$ cat src/rtl/stack_sequencer_pkg.sv
// Shared opcode, FSM-state and operand-count definitions for the stack sequencer.
// Latency: n/a (types and pure functions only).
// Backpressure: n/a.
package stack_sequencer_pkg;

    typedef enum logic [2:0] {
        OP_PUSH = 3'b000,
        OP_POP  = 3'b001,
        OP_DUP  = 3'b010,
        OP_ADD  = 3'b011,
        OP_SUB  = 3'b100,
        OP_AND  = 3'b101,
        OP_OR   = 3'b110,
        OP_NOT  = 3'b111
    } op_e;

    typedef enum logic [2:0] {
        S_IDLE     = 3'd0,
        S_READ_A   = 3'd1,
        S_CAP_A    = 3'd2,
        S_READ_B   = 3'd3,
        S_CAP_B    = 3'd4,
        S_PUSH_R   = 3'd5,
        S_POP_ONLY = 3'd6
    } state_e;

    // Number of stack entries an op consumes as operands.
    function automatic logic [1:0] operands_needed(op_e op);
        case (op)
            OP_PUSH:                operands_needed = 2'd0;
            OP_POP, OP_DUP, OP_NOT: operands_needed = 2'd1;
            default:                operands_needed = 2'd2;
        endcase
    endfunction

    // Net change in stack depth once the op completes.
    function automatic logic signed [1:0] depth_delta(op_e op);
        case (op)
            OP_PUSH, OP_DUP: depth_delta = 2'sd1;
            OP_NOT:          depth_delta = 2'sd0;
            default:         depth_delta = -2'sd1;
        endcase
    endfunction

    function automatic logic is_binary(op_e op);
        is_binary = (operands_needed(op) == 2'd2);
    endfunction

endpackage

$ cat src/rtl/stack_alu.sv
// Computes the value pushed back by an op from a (top), b (below top) and the immediate.
// Latency: combinational.
// Backpressure: none.
module stack_alu
    import stack_sequencer_pkg::*;
#(
    parameter int WIDTH = 8
) (
    input  op_e              op,
    input  logic [WIDTH-1:0] a,
    input  logic [WIDTH-1:0] b,
    input  logic [WIDTH-1:0] imm,
    output logic [WIDTH-1:0] y
);

    // Select the op's value; carries and borrows fall off the top.
    always_comb begin
        y = '0;
        case (op)
            OP_PUSH: y = imm;
            OP_POP:  y = a;
            OP_DUP:  y = a;
            OP_ADD:  y = b + a;
            OP_SUB:  y = b - a;
            OP_AND:  y = b & a;
            OP_OR:   y = b | a;
            OP_NOT:  y = ~a;
            default: y = '0;
        endcase
    end

endmodule

$ cat src/rtl/stack_sequencer.sv
// Sequences stack strobes to execute one stack-machine command at a time.
// Latency: done at T+2 (PUSH), T+3 (POP), T+4 (DUP/NOT), T+6 (binary), T+1 (rejected).
// Backpressure: cmd_ready only in IDLE; a new command may be accepted in the done cycle.
module stack_sequencer
    import stack_sequencer_pkg::*;
#(
    parameter int WIDTH = 8,
    parameter int DEPTH = 8
) (
    input  logic                     clk,
    input  logic                     rst_n,
    input  logic                     cmd_valid,
    input  logic [2:0]               cmd_op,
    input  logic [WIDTH-1:0]         cmd_imm,
    output logic                     cmd_ready,
    output logic                     done,
    output logic                     err,
    output logic [WIDTH-1:0]         result,
    output logic [$clog2(DEPTH):0]   depth,
    output logic                     stk_push,
    output logic                     stk_pop,
    output logic                     stk_tos,
    output logic [WIDTH-1:0]         stk_din,
    input  logic [WIDTH-1:0]         stk_dout
);

    localparam int DW = $clog2(DEPTH) + 1;
    localparam logic [DW-1:0] DEPTH_FULL = DW'(DEPTH);

    state_e           state_q, state_d;
    op_e              op_q;
    logic [WIDTH-1:0] imm_q, a_q, b_q, result_q, alu_y;
    logic [DW-1:0]    depth_q;
    logic             done_q, err_q;

    op_e  cmd_op_e;
    logic accept, underflow, overflow, reject;

    assign cmd_op_e  = op_e'(cmd_op);
    assign accept    = cmd_valid && (state_q == S_IDLE);
    assign underflow = int'(depth_q) < int'(operands_needed(cmd_op_e));
    assign overflow  = (depth_delta(cmd_op_e) == 2'sd1) && (depth_q == DEPTH_FULL);
    assign reject    = underflow || overflow;

    stack_alu #(.WIDTH(WIDTH)) u_alu (
        .op  (op_q),
        .a   (a_q),
        .b   (b_q),
        .imm (imm_q),
        .y   (alu_y)
    );

    // State register.
    always_ff @(posedge clk) begin
        if (!rst_n) state_q <= S_IDLE;
        else        state_q <= state_d;
    end

    // Next-state: walk the op's read/capture/write sequence, rejected commands stay in IDLE.
    always_comb begin
        state_d = state_q;
        case (state_q)
            S_IDLE: begin
                if (accept && !reject)
                    state_d = (cmd_op_e == OP_PUSH) ? S_PUSH_R : S_READ_A;
            end
            S_READ_A:   state_d = (op_q == OP_POP) ? S_POP_ONLY : S_CAP_A;
            S_CAP_A:    state_d = is_binary(op_q) ? S_READ_B : S_PUSH_R;
            S_READ_B:   state_d = S_CAP_B;
            S_CAP_B:    state_d = S_PUSH_R;
            S_PUSH_R:   state_d = S_IDLE;
            S_POP_ONLY: state_d = S_IDLE;
            default:    state_d = S_IDLE;
        endcase
    end

    // Outputs decoded from state; strobes are mutually exclusive by construction.
    always_comb begin
        cmd_ready = 1'b0;
        stk_push  = 1'b0;
        stk_pop   = 1'b0;
        stk_tos   = 1'b0;
        stk_din   = '0;
        case (state_q)
            S_IDLE:     cmd_ready = 1'b1;
            S_READ_A:   stk_tos   = 1'b1;
            S_CAP_A:    stk_pop   = (op_q != OP_DUP);
            S_READ_B:   stk_tos   = 1'b1;
            S_CAP_B:    stk_pop   = 1'b1;
            S_POP_ONLY: stk_pop   = 1'b1;
            S_PUSH_R: begin
                stk_push = 1'b1;
                stk_din  = alu_y;
            end
            default: ;
        endcase
    end

    // Datapath: latch the command, capture operands, track depth and flag completion.
    always_ff @(posedge clk) begin
        if (!rst_n) begin
            op_q     <= OP_PUSH;
            imm_q    <= '0;
            a_q      <= '0;
            b_q      <= '0;
            result_q <= '0;
            depth_q  <= '0;
            done_q   <= 1'b0;
            err_q    <= 1'b0;
        end else begin
            done_q <= (state_q == S_PUSH_R) || (state_q == S_POP_ONLY) || (accept && reject);
            err_q  <= accept && reject;
            if (accept) begin
                op_q  <= cmd_op_e;
                imm_q <= cmd_imm;
            end
            if (state_q == S_CAP_A)    a_q      <= stk_dout;
            if (state_q == S_CAP_B)    b_q      <= stk_dout;
            if (state_q == S_POP_ONLY) result_q <= stk_dout;
            if (state_q == S_PUSH_R)   result_q <= alu_y;
            if (stk_push && depth_q != DEPTH_FULL)
                depth_q <= depth_q + 1'b1;
            else if (stk_pop && depth_q != '0)
                depth_q <= depth_q - 1'b1;
        end
    end

    assign done   = done_q;
    assign err    = err_q;
    assign result = result_q;
    assign depth  = depth_q;

endmodule

$ cat config.mk
export PLATFORM = asap7
export DESIGN_NAME = stack_sequencer
export DESIGN_NICKNAME = d
export VERILOG_FILES = /design/src/rtl/stack_sequencer_pkg.sv /design/src/rtl/stack_alu.sv /design/src/rtl/stack_sequencer.sv
export SDC_FILE = /design/constraint.sdc
export NUM_CORES = 1
export LEC_CHECK = 0
export BUFFER_PORTS_ARGS = -buffer_cell BUFx2_ASAP7_75t_R
export CELL_PAD_IN_SITES_DETAIL_PLACEMENT = 1
export CELL_PAD_IN_SITES_GLOBAL_PLACEMENT = 2
export CORE_ASPECT_RATIO = 0.7
export CORE_MARGIN = 1.5
export CORE_UTILIZATION = 38
export CORNER = BC
export CTS_BUF_LIST = BUFx8_ASAP7_75t_R
export CTS_CLUSTER_DIAMETER = 5
export DETAILED_ROUTE_END_ITERATION = 10
export GPL_TIMING_DRIVEN = 0
export PLACE_DENSITY = 0.87
export SKIP_CTS_REPAIR_TIMING = 1
export SYNTH_ARGS = -nofsm -noshare
export SYNTH_HDL_FRONTEND = slang
export SYNTH_SLANG_ARGS = --single-unit
export TNS_END_PERCENT = 1
$ cat constraint.sdc
# times in ps, capacitances in fF
create_clock -name clk -period 430 [get_ports clk]
set_clock_uncertainty 15 [all_clocks]
set_input_delay 64.5 -clock clk [delete_from_list [all_inputs] [get_ports clk]]
set_output_delay 64.5 -clock clk [all_outputs]
set_load 2 [all_outputs]
$ cat asap7_excerpts/config.mk
# Excerpt of asap7/config.mk
# The design's config.mk overrides what is set with ?=.
export DONT_USE_CELLS          = *x1p*_ASAP7* *xp*_ASAP7*
export DONT_USE_CELLS          += SDF* ICG*
export IO_PLACER_H             ?= M4
export IO_PLACER_V             ?= M5
export MIN_ROUTING_LAYER       ?= M2
export MIN_CLK_ROUTING_LAYER   ?= M4
export MAX_ROUTING_LAYER       ?= M7
$ cat asap7_excerpts/tech.lef
# Excerpt of asap7/lef/asap7_tech_1x_201209.lef
LAYER M2
  TYPE ROUTING ;
  DIRECTION HORIZONTAL ;
  WIDTH 0.018 ;
  PITCH 0.045 0.036 ;
END M2
LAYER M3
  TYPE ROUTING ;
  DIRECTION VERTICAL ;
  PITCH 0.036 ;
  WIDTH 0.018 ;
END M3
LAYER M4
  TYPE ROUTING ;
  DIRECTION HORIZONTAL ;
  PITCH 0.048 ;
  WIDTH 0.024 ;
END M4
LAYER M5
  TYPE ROUTING ;
  DIRECTION VERTICAL ;
  PITCH 0.048 ;
  WIDTH 0.024 ;
END M5
LAYER M6
  TYPE ROUTING ;
  DIRECTION HORIZONTAL ;
  PITCH 0.064 ;
  WIDTH 0.032 ;
END M6
LAYER M7
  TYPE ROUTING ;
  DIRECTION VERTICAL ;
  PITCH 0.064 ;
  WIDTH 0.032 ;
  TYPE ROUTING ;
  DIRECTION VERTICAL ;
END M7
# Excerpt of asap7/lef/asap7sc7p5t_28_R_1x_220121a.lef
SITE asap7sc7p5t
  CLASS CORE ;
  SIZE 0.054 BY 0.270 ;
END asap7sc7p5t
$ cat asap7_excerpts/setRC.tcl
# Excerpt of asap7/setRC.tcl
# Resistance in kohm and capacitance in fF, per um of wire. Final timing uses extracted values instead.
set_layer_rc -layer M2 -resistance 4.62311E-02 -capacitance 1.84542E-01
set_layer_rc -layer M3 -resistance 3.63251E-02 -capacitance 1.53955E-01
set_layer_rc -layer M4 -resistance 2.03083E-02 -capacitance 1.89434E-01
set_layer_rc -layer M5 -resistance 1.93005E-02 -capacitance 1.71593E-01
set_layer_rc -layer M6 -resistance 1.18619E-02 -capacitance 1.76146E-01
set_layer_rc -layer M7 -resistance 1.25311E-02 -capacitance 1.47030E-01
set_wire_rc -signal -resistance 3.23151E-02 -capacitance 1.73323E-01
set_wire_rc -clock -resistance 5.13971E-02 -capacitance 1.44549E-01
$ cat asap7_excerpts/cells.lib
/* An excerpt, not the whole library; the values are those that the flow read. Cells: for some kinds
   of gate, the type with the most instances after synthesis (run 1). It also covers part of the
   worst setup path after layout (run 1). Some of that path's arcs have their delay table, in full.
   Where several tables fit an arc's edges, the slowest sets its delay; tables that set no delay on
   this path are left out. Units and nominal conditions, the same in each file, are given once.
   Everything else is left out. */
/* asap7/lib/NLDM/asap7sc7p5t_INVBUF_RVT_FF_nldm_220122.lib.gz */
library (asap7sc7p5t_INVBUF_RVT_FF_nldm_211120) {
  delay_model : table_lookup;
  capacitive_load_unit (1,ff);
  leakage_power_unit : "1pW";
  time_unit : "1ps";
  voltage_unit : "1V";
  nom_temperature : 0;
  nom_voltage : 0.77;
  operating_conditions (PVT_0P77V_0C) {
    process : 1;
    temperature : 0;
    voltage : 0.77;
  }
  cell (INVx1_ASAP7_75t_R) {
    area : 0.04374;
    leakage_power () {
      value : 32.6162;
    }
    pin (Y) {
      direction : output;
      function : "!A";
    }
    pin (A) {
      direction : input;
      capacitance : 0.683716;
    }
  }
}
/* asap7/lib/NLDM/asap7sc7p5t_OA_RVT_FF_nldm_211120.lib.gz */
library (asap7sc7p5t_OA_RVT_FF_nldm_211120) {
  cell (OA211x2_ASAP7_75t_R) {
    area : 0.11664;
    leakage_power () {
      value : 109.87;
    }
    pin (Y) {
      direction : output;
      function : "(A1 * B * C) + (A2 * B * C)";
    }
    pin (A1) {
      direction : input;
      capacitance : 0.541166;
    }
    pin (A2) {
      direction : input;
      capacitance : 0.570419;
    }
    pin (B) {
      direction : input;
      capacitance : 0.437017;
    }
    pin (C) {
      direction : input;
      capacitance : 0.447261;
    }
  }
}
/* asap7/lib/NLDM/asap7sc7p5t_SIMPLE_RVT_FF_nldm_211120.lib.gz */
library (asap7sc7p5t_SIMPLE_RVT_FF_nldm_250407) {
  lu_table_template (delay_template_7x7) {
    variable_1 : input_net_transition;
    variable_2 : total_output_net_capacitance;
  }
  cell (FAx1_ASAP7_75t_R) {
    area : 0.20412;
    pin (CON) {
      direction : output;
      function : "(!A * !B) + (!A * !CI) + (!B * !CI)";
      timing () {
        related_pin : "A";
        timing_sense : negative_unate;
        timing_type : combinational;
        when : "(B * !CI)";
        cell_rise (delay_template_7x7) {
          index_1 ("5, 10, 20, 40, 80, 160, 320");
          index_2 ("0.72, 1.44, 2.88, 5.76, 11.52, 23.04, 46.08");
          values ( \
            "14.0461, 17.826, 25.3027, 40.1653, 69.8588, 129.158, 247.807", \
            "15.4004, 19.193, 26.6919, 41.5799, 71.2777, 130.575, 249.227", \
            "17.8778, 21.6702, 29.188, 44.1122, 73.8166, 133.172, 251.794", \
            "21.6388, 25.9933, 33.9715, 48.9465, 78.7115, 138.073, 256.703", \
            "27.0701, 32.2789, 41.6533, 58.1938, 88.3049, 147.743, 266.43", \
            "34.8214, 41.4563, 52.8938, 72.6557, 106.498, 167.01, 285.841", \
            "46.884, 55.0603, 69.4359, 94.0629, 134.407, 203.157, 324.664" \
          );
        }
      }
    }
    pin (SN) {
      direction : output;
      function : "(A * B * !CI) + (A * !B * CI) + (!A * B * CI) + (!A * !B * !CI)";
    }
    pin (A) {
      direction : input;
      capacitance : 2.04328;
    }
    pin (B) {
      direction : input;
      capacitance : 2.24198;
    }
    pin (CI) {
      direction : input;
      capacitance : 1.65129;
    }
  }
  cell (XOR2x2_ASAP7_75t_R) {
    area : 0.16038;
    pin (Y) {
      direction : output;
      function : "(A * !B) + (!A * B)";
      timing () {
        related_pin : "A";
        timing_sense : non_unate;
        timing_type : combinational;
        cell_rise (delay_template_7x7) {
          index_1 ("5, 10, 20, 40, 80, 160, 320");
          index_2 ("1.44, 2.88, 5.76, 11.52, 23.04, 46.08, 92.16");
          values ( \
            "23.4709, 26.0977, 30.5693, 38.6187, 54.0005, 84.4399, 145.205", \
            "24.9618, 27.5928, 32.0635, 40.1134, 55.4939, 85.9426, 146.701", \
            "27.5547, 30.1879, 34.6614, 42.7134, 58.1006, 88.5449, 149.304", \
            "31.3886, 34.001, 38.463, 46.5056, 61.9142, 92.3565, 153.093", \
            "37.0121, 39.6316, 44.0942, 52.1406, 67.5065, 97.9539, 158.701", \
            "45.4209, 48.0438, 52.5235, 60.5976, 75.9754, 106.402, 167.142", \
            "58.165, 60.816, 65.3113, 73.4073, 88.825, 119.302, 180.009" \
          );
        }
      }
    }
    pin (A) {
      direction : input;
      capacitance : 0.995826;
    }
    pin (B) {
      direction : input;
      capacitance : 1.08174;
    }
  }
}
/* asap7/lib/NLDM/asap7sc7p5t_SEQ_RVT_FF_nldm_220123.lib */
library (asap7sc7p5t_SEQ_RVT_FF_nldm_220123) {
  cell (DFFHQNx1_ASAP7_75t_R) {
    area : 0.2916;
    leakage_power () {
      value : 150.698;
    }
    pin (QN) {
      direction : output;
      function : "IQN";
    }
    pin (CLK) {
      direction : input;
      capacitance : 0.52201;
    }
    pin (D) {
      direction : input;
      capacitance : 0.62135;
    }
    ff (IQN,IQNN) {
      clocked_on : "CLK";
      next_state : "!D";
    }
  }
}
## The excerpt's cells in the synthesized netlist (run 1)

Cells by type:

| library cell | count | area (um2) |
|---|---|---|
| INVx1 | 48 | 2.100 |
| DFFHQNx1 | 44 | 12.830 |
| OA211x2 | 42 | 4.899 |
| XOR2x2 | 4 | 0.642 |
| FAx1 | 2 | 0.408 |
| types not in the excerpt (36) | 249 | 26.040 |
| all cells | 389 | 46.918 |

## Cell delays on the worst setup path of the routed design (run 1)

Extracted parasitics: loads include the wires, and delays are computed at the effective capacitance, not at the whole load.

| start of the path | value |
|---|---|
| path kind | register -> output |
| clock arrival at the launching flip-flop | 36.7 ps |

Arc by arc:

| library cell | pins | edge in and out | wire delay to the input (ps) | input slew (ps) | fanout | load (fF) | cell delay (ps) | output arrival (ps) |
|---|---|---|---|---|---|---|---|---|
| DFFHQNx1 | CLK->QN | rise->fall | 0.0 | 13.0 | 1 | 1.56 | 38.5 | 75.2 |
| BUFx6f | A->Y | fall->fall | 0.1 | 18.1 | 4 | 5.01 | 16.8 | 92.2 |
| NOR2x2 | A->Y | fall->rise | 0.6 | 8.5 | 4 | 4.27 | 11.2 | 103.9 |
| BUFx6f | A->Y | rise->rise | 0.8 | 16.8 | 6 | 4.58 | 15.3 | 120.1 |
| AO21x1 | A2->Y | rise->rise | 0.5 | 8.5 | 1 | 1.14 | 14.6 | 135.2 |
| XNOR2x2 | B->Y | rise->fall | 0.1 | 10.2 | 1 | 2.08 | 26.9 | 162.2 |
| FAx1 | A->CON | fall->rise | 0.1 | 10.6 | 4 | 3.82 | 31.5 | 193.8 |
| INVx1 | A->Y | rise->fall | 0.7 | 58.6 | 1 | 2.16 | 17.8 | 212.4 |
| FAx1 | A->CON | fall->rise | 0.2 | 23.6 | 2 | 2.31 | 27.0 | 239.5 |
| XOR2x2 | A->Y | rise->rise | 0.2 | 41.9 | 1 | 1.15 | 31.1 | 270.8 |
| XNOR2x2 | B->Y | rise->fall | 0.1 | 8.5 | 1 | 1.33 | 25.1 | 296.0 |
| AO221x1 | B1->Y | fall->fall | 0.3 | 8.3 | 2 | 1.94 | 23.6 | 319.9 |
| AND2x2 | B->Y | fall->fall | 0.4 | 15.3 | 1 | 1.05 | 16.6 | 336.9 |
| BUFx3 | A->Y | fall->fall | 0.1 | 6.9 | 1 | 2.19 | 13.5 | 350.6 |

| at the end point | value |
|---|---|
| arrival time | 350.8 ps |
| required time | 350.5 ps |
| path slack | -0.3 ps |

==> out/results.ini, run 1 <==
[outcome]
status = complete, but fails checks
violations = negative setup slack

[routing]
routed_wl_mm = 1.285
drt_iter0_drc = 118
drc = 0
vias = 3925
via_per_inst = 7.577
wl_per_cell_um = 2.481
firstDrtPassIters = 4
ant_nets = 0

[worst_setup_path]
crit_path_end = stk_din[3]
rrSetupSlack_ps = 87
cp-end-kind = primary output
crit-reg2reg-capture = result[3]
cp.required_ps = 351
crit_path_start_kind = register
rr_worst_depth = 13
path_class = reg2out
cp-startpoint = op_q[1]
path_max_fanout = 6
arrival_ps = 351
r2r_start = op_q[1]

[synthesis]
ys_seq_elements = 44
synth.avg_cell_area_um2 = 0.1206
yosysMostFrequentCell = INVx1
syn_area_um2 = 46.92
async_flop_share = 0
yosysTopAreaCellShare = 0.2735
synthCells = 389
syn_nets = 413
synth_top_cell_by_area = DFFHQNx1
yosysWarnings = 1
yosys-top-cells-count = INVx1, DFFHQNx1, OA211x2, AO21x1, NAND2x1
ys_dominant_reg_cell = DFFHQNx1
ys_seq_area_frac = 0.2735
synth.distinct_cells = 41
synth_area_leaders = DFFHQNx1, OA211x2, AO21x1, NAND2x1, INVx1

[worst_hold_path]
hold_path_class = in2reg
hold_start = cmd_imm[4]

[flow_run]
max_cap_violations = 0

[layout]
nets = 475
fin_cells = 518
drive_gt1_frac = 0.4801
postLayoutCellArea_um2 = 54.40
n_antenna_cell = 0
syn_to_final_growth_pct = 15.94

[sta]
setup_slack_ps = -0.2612
fmax_mhz = 2324
worst_pin_slew_ps = 67.73
period_share = 1.001
hold_viol = 0
grt_setup_unrepaired = yes
setup_viol = 1
fin_crit_ps = 430.3
slew_headroom = 0.7883
slew_viol_final = 0

[placement]
hpwl_um = 982.6
placedCellCount = 502
placed_area_um2 = 52.27
gp_congestion = 0.5728
port_buffers = 47

[clock_tree]
numCtsBuffers = 5
cts_max_level = 2
clk_pin_slew_ps = 14
cts_tree = done
numClockSinks = 44
clk_latency_ps = 38
cts-root-buf = BUFx8
clock_path_buffers = 2

[pwr]
design_power_total_w = 0.0003620
power-per-cell-area_nw_per_um2 = 6654
p_leak_nw = 38.98
peakVddDrop_v = 0.002264

[die]
dieArea_um2 = 200.2
rows = 33
die_h_um = 12.30
start_util = 0.3980
io_pins = 48
die_x_um = 16.28
core_um2 = 117.9

[grt]
globalRouteOverflowTotal = 0
grt_pass1_wl_mm = 1.919
grt_pass1_vias = 3465
grt_max_degree = 14
grt_use_total = 0.07730

==> layout by cell type, fill, tap and decap left out, types with 8 or more instances in the layout <==
cell type / n
AND3x1: 8
AO21x1: 38
AO32x1: 9
OR2x2: 12
INVx1: 49
OR3x1: 12
BUFx3: 11
XNOR2x2: 12
OA211x2: 42
OA21x2: 20
AND2x2: 15
DFFHQNx1: 44
NAND2x1: 36
BUFx2: 69
==> worst max-delay path, stage by stage, from the launching register on <==
cell and delay [ps]:
DFFHQNx1 39, BUFx6f 17, NOR2x2 11, BUFx6f 15, AO21x1 15, XNOR2x2 27
FAx1 31, INVx1 18, FAx1 27, XOR2x2 31, XNOR2x2 25, AO221x1 24
AND2x2 17, BUFx3 14
==> stage by stage <==
stage | TNS [ps] | worst slack (ps) | hold WS (ps) | util
after floorplan | 0 | 40.46 | 39.72 | -
after global placement | 0 | 7.483 | 36.19 | 0.4434
after detailed placement | 0 | 5.644 | 36.94 | 0.4434
after CTS | -135.8 | -37.02 | 30.81 | 0.4534
after global routing | -36.48 | -10.97 | 29.80 | 0.4615
final | -0.2612 | -0.2612 | 30.91 | 0.4615
==> sequential cells by signal, summed over array words and instances, names as in the netlist <==
register	count
a_q	8
b_q	8
imm_q	8
result	8
depth	4
op_q	3
state_q	3
done	1
err	1
==> area by class of cell <==
type | instances | area (um2)
fill | 805 | 63.48
clock buffer | 6 | 1.050
timing repair buffer | 56 | 4.243
tap | 66 | 1.925
buffer | 32 | 3.003
inverter | 48 | 2.100
sequential | 44 | 12.83
clock inverter | 2 | 0.1312
multi-input combinational | 264 | 29.12
==> how the worst min path moves through the flow <==
stage,end,slack (ps),cells after the start
2_1_floorplan,imm_q[7],40,2
5_1_grt,imm_q[5],30,2
3_5_place_dp,result[3],37,2
6_report,imm_q[4],31,2
4_1_cts,imm_q[2],31,2
3_3_place_gp,result[4],36,2
==> power breakdown <==
group	internal [W]	switching, W
registers	0.000160	0.00000304
clock network	0.0000652	0.0000568
logic	0.0000381	0.0000388
==> logic make-up (layout without fill, tap and decap cells) <==
family | count (synthesis) | in the layout | synth area share
AOI/OAI and AO/OA | 140 | 140 | 0.3434
adders and majority gates | 5 | 5 | 0.01709
buffers and inverters | 81 | 144 | 0.1060
xor gates and xnor gates | 19 | 19 | 0.06588
and+or+nand+nor | 100 | 100 | 0.1942
DFF | 44 | 44 | 0.2735
==> metal layers <==
metal | vias up | global-route usage | wire length (um)
M3 | 219 | 0.1411 | 560
M5 | 0 | 0.01486 | 23
M6 | 0 | 0 | 0
M2 | 2197 | 0.1937 | 586
M1 | 1481 | - | -
M4 | 28 | 0.02531 | 114
M7 | - | 0 | 0
Power figures use the tool's default switching activity.
==> run 2: changes to the inputs <==
CORE_MARGIN = default   (was 1.5)
PLACE_DENSITY = default   (was 0.87)
PLACE_DENSITY_LB_ADDON = 0.1   (was default)
==> out/results.ini, run 2 (synthesis results as in run 1) <==
[worst_setup_path]
cp-end-kind = primary output
arrival_ps = 342
rr_worst_depth = 13
path_max_fanout = 6
path_class = reg2out
crit-reg2reg-capture = result[7]
crit_path_start_kind = register
cp.required_ps = 351
rrSetupSlack_ps = 103
r2r_start = op_q[1]

[pwr]
netSwitchingFraction = 0.2788
p_int_w = 0.0002551
p_sw_w = 0.00009862
peakVddDrop_v = 0.001827
pwr-share-comb = 0.222
power-per-cell-area_nw_per_um2 = 6448
design_power_total_w = 0.0003537
seq_power_share = 0.461
p_leak_nw = 39.49
p_clk_frac = 0.316

[sta]
fin_crit_ps = 421.2
setup_viol = 0
fmax_mhz = 2374
worst_pin_slew_ps = 70.79
setup_slack_ps = 8.806
period_share = 0.9795
hold_viol = 0
slew_viol_final = 0
slew_headroom = 0.7788

[die]
die_h_um = 11.30
die_x_um = 15.28
core_um2 = 121.5
start_util = 0.3863
dieArea_um2 = 172.6
io_pins = 48
rows = 34

[layout]
final_common_cell = BUFx2
postLayoutCellArea_um2 = 54.86
utilization = 0.4517
n_antenna_cell = 0
mostFrequentLayoutCells = BUFx2, INVx1, DFFHQNx1
nets = 482
fillers = 833
drive_gt1_frac = 0.4891
syn_to_final_growth_pct = 16.94

[placement]
gp_congestion = 0.5708
hpwl_um = 950.4
placed_area_um2 = 52.33
post-place-ws_ps = 1.164
port_buffers = 47

[routing]
vias = 3773
firstDrtPassIters = 4
wl_per_cell_um = 2.363
routed_wl_mm = 1.243
drc = 0
ant_nets = 0
drt_iter0_drc = 74
via_per_inst = 7.173

[worst_hold_path]
hold_path_class = in2reg
hold_start = cmd_imm[2]
hold_depth = 2
hold_end = imm_q[2]

[grt]
grt_use_total = 0.08941
globalRouteOverflowTotal = 0
grt_pass1_wl_mm = 1.883
grt_max_degree = 14
grt_pass1_vias = 3508

[clock_tree]
cts_tree = done
clk_latency_ps = 38
numClockSinks = 44
clock_path_buffers = 2
numCtsBuffers = 5
clk_pin_slew_ps = 14
cts-root-buf = BUFx8
cts_max_level = 2

[outcome]
status = complete, no violations

[flow_run]
max_cap_violations = 0

## run 2: cell types whose count changed in the layout (fill, tap and decap cells not counted), sizes merged
cell / previous run / this run
BUF: 94 / 100
## run 2: area by class of cell
cell class	count	area [um2]	share of cell area
repair buffers	64	4.928	0.08982
well taps	68	1.983	0.03614
clock inverters	2	0.1458	0.002657
clock buffers	5	0.8748	0.01594
multi-input cells	264	29.12	0.5307
inverters	48	2.100	0.03827
plain buffers	31	2.887	0.05262
flip-flops and latches	44	12.83	0.2339
## run 2: through the flow
stage / hold slack (ps) / setup TNS (ps) / instances
6_report: 30.96 / 0 / 526
5_1_grt: 29.70 / -0.6075 / 526
4_1_cts: 30.52 / -150.6 / 511
3_5_place_dp: 36.62 / 0 / 504
3_3_place_gp: 36.22 / 0 / 504
2_1_floorplan: 39.72 / 0 / 389
## run 2: how the worst max path moves through the flow
stage	cells after the start	from	endpoint
3_5_place_dp	14	op_q[2]	stk_din[7]
4_1_cts	14	op_q[2]	stk_din[7]
2_1_floorplan	13	op_q[2]	stk_din[7]
5_1_grt	13	op_q[1]	stk_din[7]
3_3_place_gp	14	op_q[2]	stk_din[7]
6_report	13	op_q[1]	stk_din[7]
## run 2: layer usage
metal,wire [um],GRT usage,vias to the layer above
M3,557,0.1701,138
M7,0,0,-
M5,20,0.01587,0
M6,0,0,0
M4,72,0.02162,22
M2,592,0.2270,2120
M1,-,-,1493
## run 2: power groups by stage
stage                     Combinational [W]  Sequential (W)  Clock [W]
final                             0.0000786        0.000163   0.000112
after global routing              0.0000819        0.000163   0.000118
after CTS                         0.0000736        0.000163   0.000113
after detailed placement          0.0000733        0.000168          0
after global placement            0.0000731        0.000168          0
after floorplan                   0.0000580        0.000167          0
## run 2: worst max-delay path, stage by stage, from the launching register on
cell      delay [ps]
DFFHQNx1          39
BUFx6f            16
NOR2x2            12
AO21x1            19
XNOR2x2           23
FAx1              23
INVx1             18
FAx1              23
MAJx2             27
MAJx2             23
MAJx2             24
OA21x2            18
OR3x1             20
BUFx3             14
==> run 3: changes to the inputs <==
SYNTH_HIERARCHICAL = 1   (was default)
SYNTH_MINIMUM_KEEP_SIZE = 0   (was default)
==> out/results.ini, run 3 <==
[clock_tree]
numCtsBuffers = 5
clock_path_buffers = 2
clk_pin_slew_ps = 14
cts-root-buf = BUFx8
cts_max_level = 2
numClockSinks = 44
clk_latency_ps = 37
cts_tree = done

[synthesis]
synth_area_leaders = DFFHQNx1, OA211x2, AO21x1, INVx1, XNOR2x2
ys_seq_elements = 44
yosysWarnings = 33
async_flop_share = 0
synth_top_cell_by_area = DFFHQNx1
syn_nets = 466
synth-compound-area-share = 0.3299
yosysMostFrequentCell = INVx1
synth_fa_ha_area_frac = 0.003975
synth_comb_area_leader = compound AO/OA/AOI/OAI gates
ys_seq_area_frac = 0.2499
synthXorXnorAreaFrac = 0.06899
synth.avg_cell_area_um2 = 0.1159
synth.distinct_cells = 45
ys_dominant_reg_cell = DFFHQNx1
synth_simple_gate_area_share = 0.2294
syn_area_um2 = 51.35
yosys-top-cells-count = INVx1, AO21x1, OA211x2, DFFHQNx1, AND2x2
synthCells = 443
yosysTopAreaCellShare = 0.2499

[worst_setup_path]
crit-reg2reg-capture = result[2]
rrSetupSlack_ps = 68
path_cells = INVx2 -> BUFx6f -> AND2x4 -> AND3x1 -> OA211x2 -> OR3x1 -> FAx1 -> INVx1 -> AND3x1 -> OR4x1 -> AO221x1 -> XNOR2x1 -> OA21x2 -> AND2x4 -> BUFx3
rr_worst_depth = 16
arrival_ps = 357
cp-startpoint = op_q[0]
r2r_start = op_q[0]
cp_slowest_cell = DFFHQNx1
cp-end-kind = primary output
cp.required_ps = 351
crit_path_start_kind = register
path_class = reg2out
path_max_fanout = 5
slowest_delay_ps = 48

[layout]
drive_gt1_frac = 0.4931
final_common_cell = BUFx2
mostFrequentLayoutCells = BUFx2, INVx1, AO21x1, OA211x2, DFFHQNx1
fin_cells = 579
syn_to_final_growth_pct = 15.59
n_antenna_cell = 0
nets = 531
utilization = 0.4544

[flow_run]
max_cap_violations = 0

[worst_hold_path]
hold_start = cmd_imm[6]
hold_end = imm_q[6]
hold_depth = 2
hold_path_class = in2reg

[grt]
grt_use_total = 0.09042
grt_pass1_wl_mm = 2.126
grt_pass1_vias = 3976
globalRouteOverflowTotal = 0
grt_max_degree = 14

[die]
die_x_um = 15.89
rows = 35
dieArea_um2 = 186.4
start_util = 0.3931
io_pins = 48
core_um2 = 130.6
die_h_um = 11.73

[routing]
route.m4.wl_um = 109
routed_wl_mm = 1.373
ant_nets = 0
drt_iter0_drc = 118
vias = 4354
wl_per_cell_um = 2.371
top_layer = M5
drc = 0
via_per_inst = 7.520
m3_length_um = 576
firstDrtPassIters = 3
wl_m2_um = 670

[sta]
hold_viol = 0
worst_pin_slew_ps = 54.71
setup_viol = 2
fin_crit_ps = 437.0
slew_headroom = 0.8290
fmax_mhz = 2289
period_share = 1.016
setup_slack_ps = -6.952
grt_setup_unrepaired = yes
slew_viol_final = 0
fin_setup_tns_ps = -9.966

[placement]
gp_congestion = 0.5579
hpwl_mm = 1.093
port_buffers = 47
placedCellCount = 560
post-place-ws_ps = 6.805

[pwr]
power-per-cell-area_nw_per_um2 = 6325
p_leak_nw = 45.09
peakVddDrop_v = 0.001613

[outcome]
violations = negative setup slack
status = complete, but fails checks

==> run 3: final cells by class <==
cell class                      count  area, um2
Inverter                           65      3.091
Clock buffer                        5     0.8748
Timing Repair Buffer               58      4.491
Tap cell                           70      2.041
Clock inverter                      3     0.1750
Fill cell                         921      71.28
Sequential cell                    44      12.83
Buffer                             33      3.237
Multi-Input combinational cell    301      32.62
==> run 3: metrics by stage <==
stage	cell area [um2]	total power (W)	hold WS, ps
2_1_floorplan	51.35	0.0002440	35.36
3_3_place_gp	56.82	0.0002617	36.29
3_5_place_dp	56.82	0.0002625	36.64
4_1_cts	57.87	0.0003700	30.64
5_1_grt	59.36	0.0003862	29.71
6_report	59.36	0.0003754	31.37
==> run 3: cell families (layout without fill, tap and decap cells) <==
| group | after synthesis | in the layout |
|---|---|---|
| xor+xnor | 22 | 22 |
| flops | 44 | 44 |
| compound gates | 152 | 152 |
| simple gates | 126 | 126 |
| fa+ha+maj | 1 | 1 |
| buf+inv | 98 | 164 |
==> run 3: critical path, delay by kind of cell (launching register included) <==
kind	cells	cell delay [ps]
XOR/XNOR	1	16
buffers and inverters	4	53
adder cells (fa/ha/maj)	1	25
AND/OR/NAND/NOR	6	109
AO/OA/AOI/OAI	3	66
flip-flops	1	48
==> run 3: power by group <==
group	internal [W]	total (W)	switching (W)	leakage, nW
logic	0.0000507	0.000100	0.0000494	37.0
clock network	0.0000553	0.000111	0.0000559	0.859
registers	0.000162	0.000164	0.00000242	7.20
total	0.000268	0.000375	0.000108	45.1
==> run 3: routing by layer <==
metal  track usage  up-vias
M1               -     1678
M2          0.2456     2468
M3          0.1549      184
M4         0.03158       24
M5         0.01011        0
M6               0        0
M7               0        -
==> run 3: how the worst max path moves through the flow <==
stage                 endpoint  slack (ps)  cells past startpoint
floorplan           stk_din[7]          52                     14
global placement    stk_din[7]           7                     14
detailed placement  stk_din[7]           7                     14
CTS                 stk_din[7]         -36                     14
global route        stk_din[7]         -18                     15
finish              stk_din[7]          -7                     15
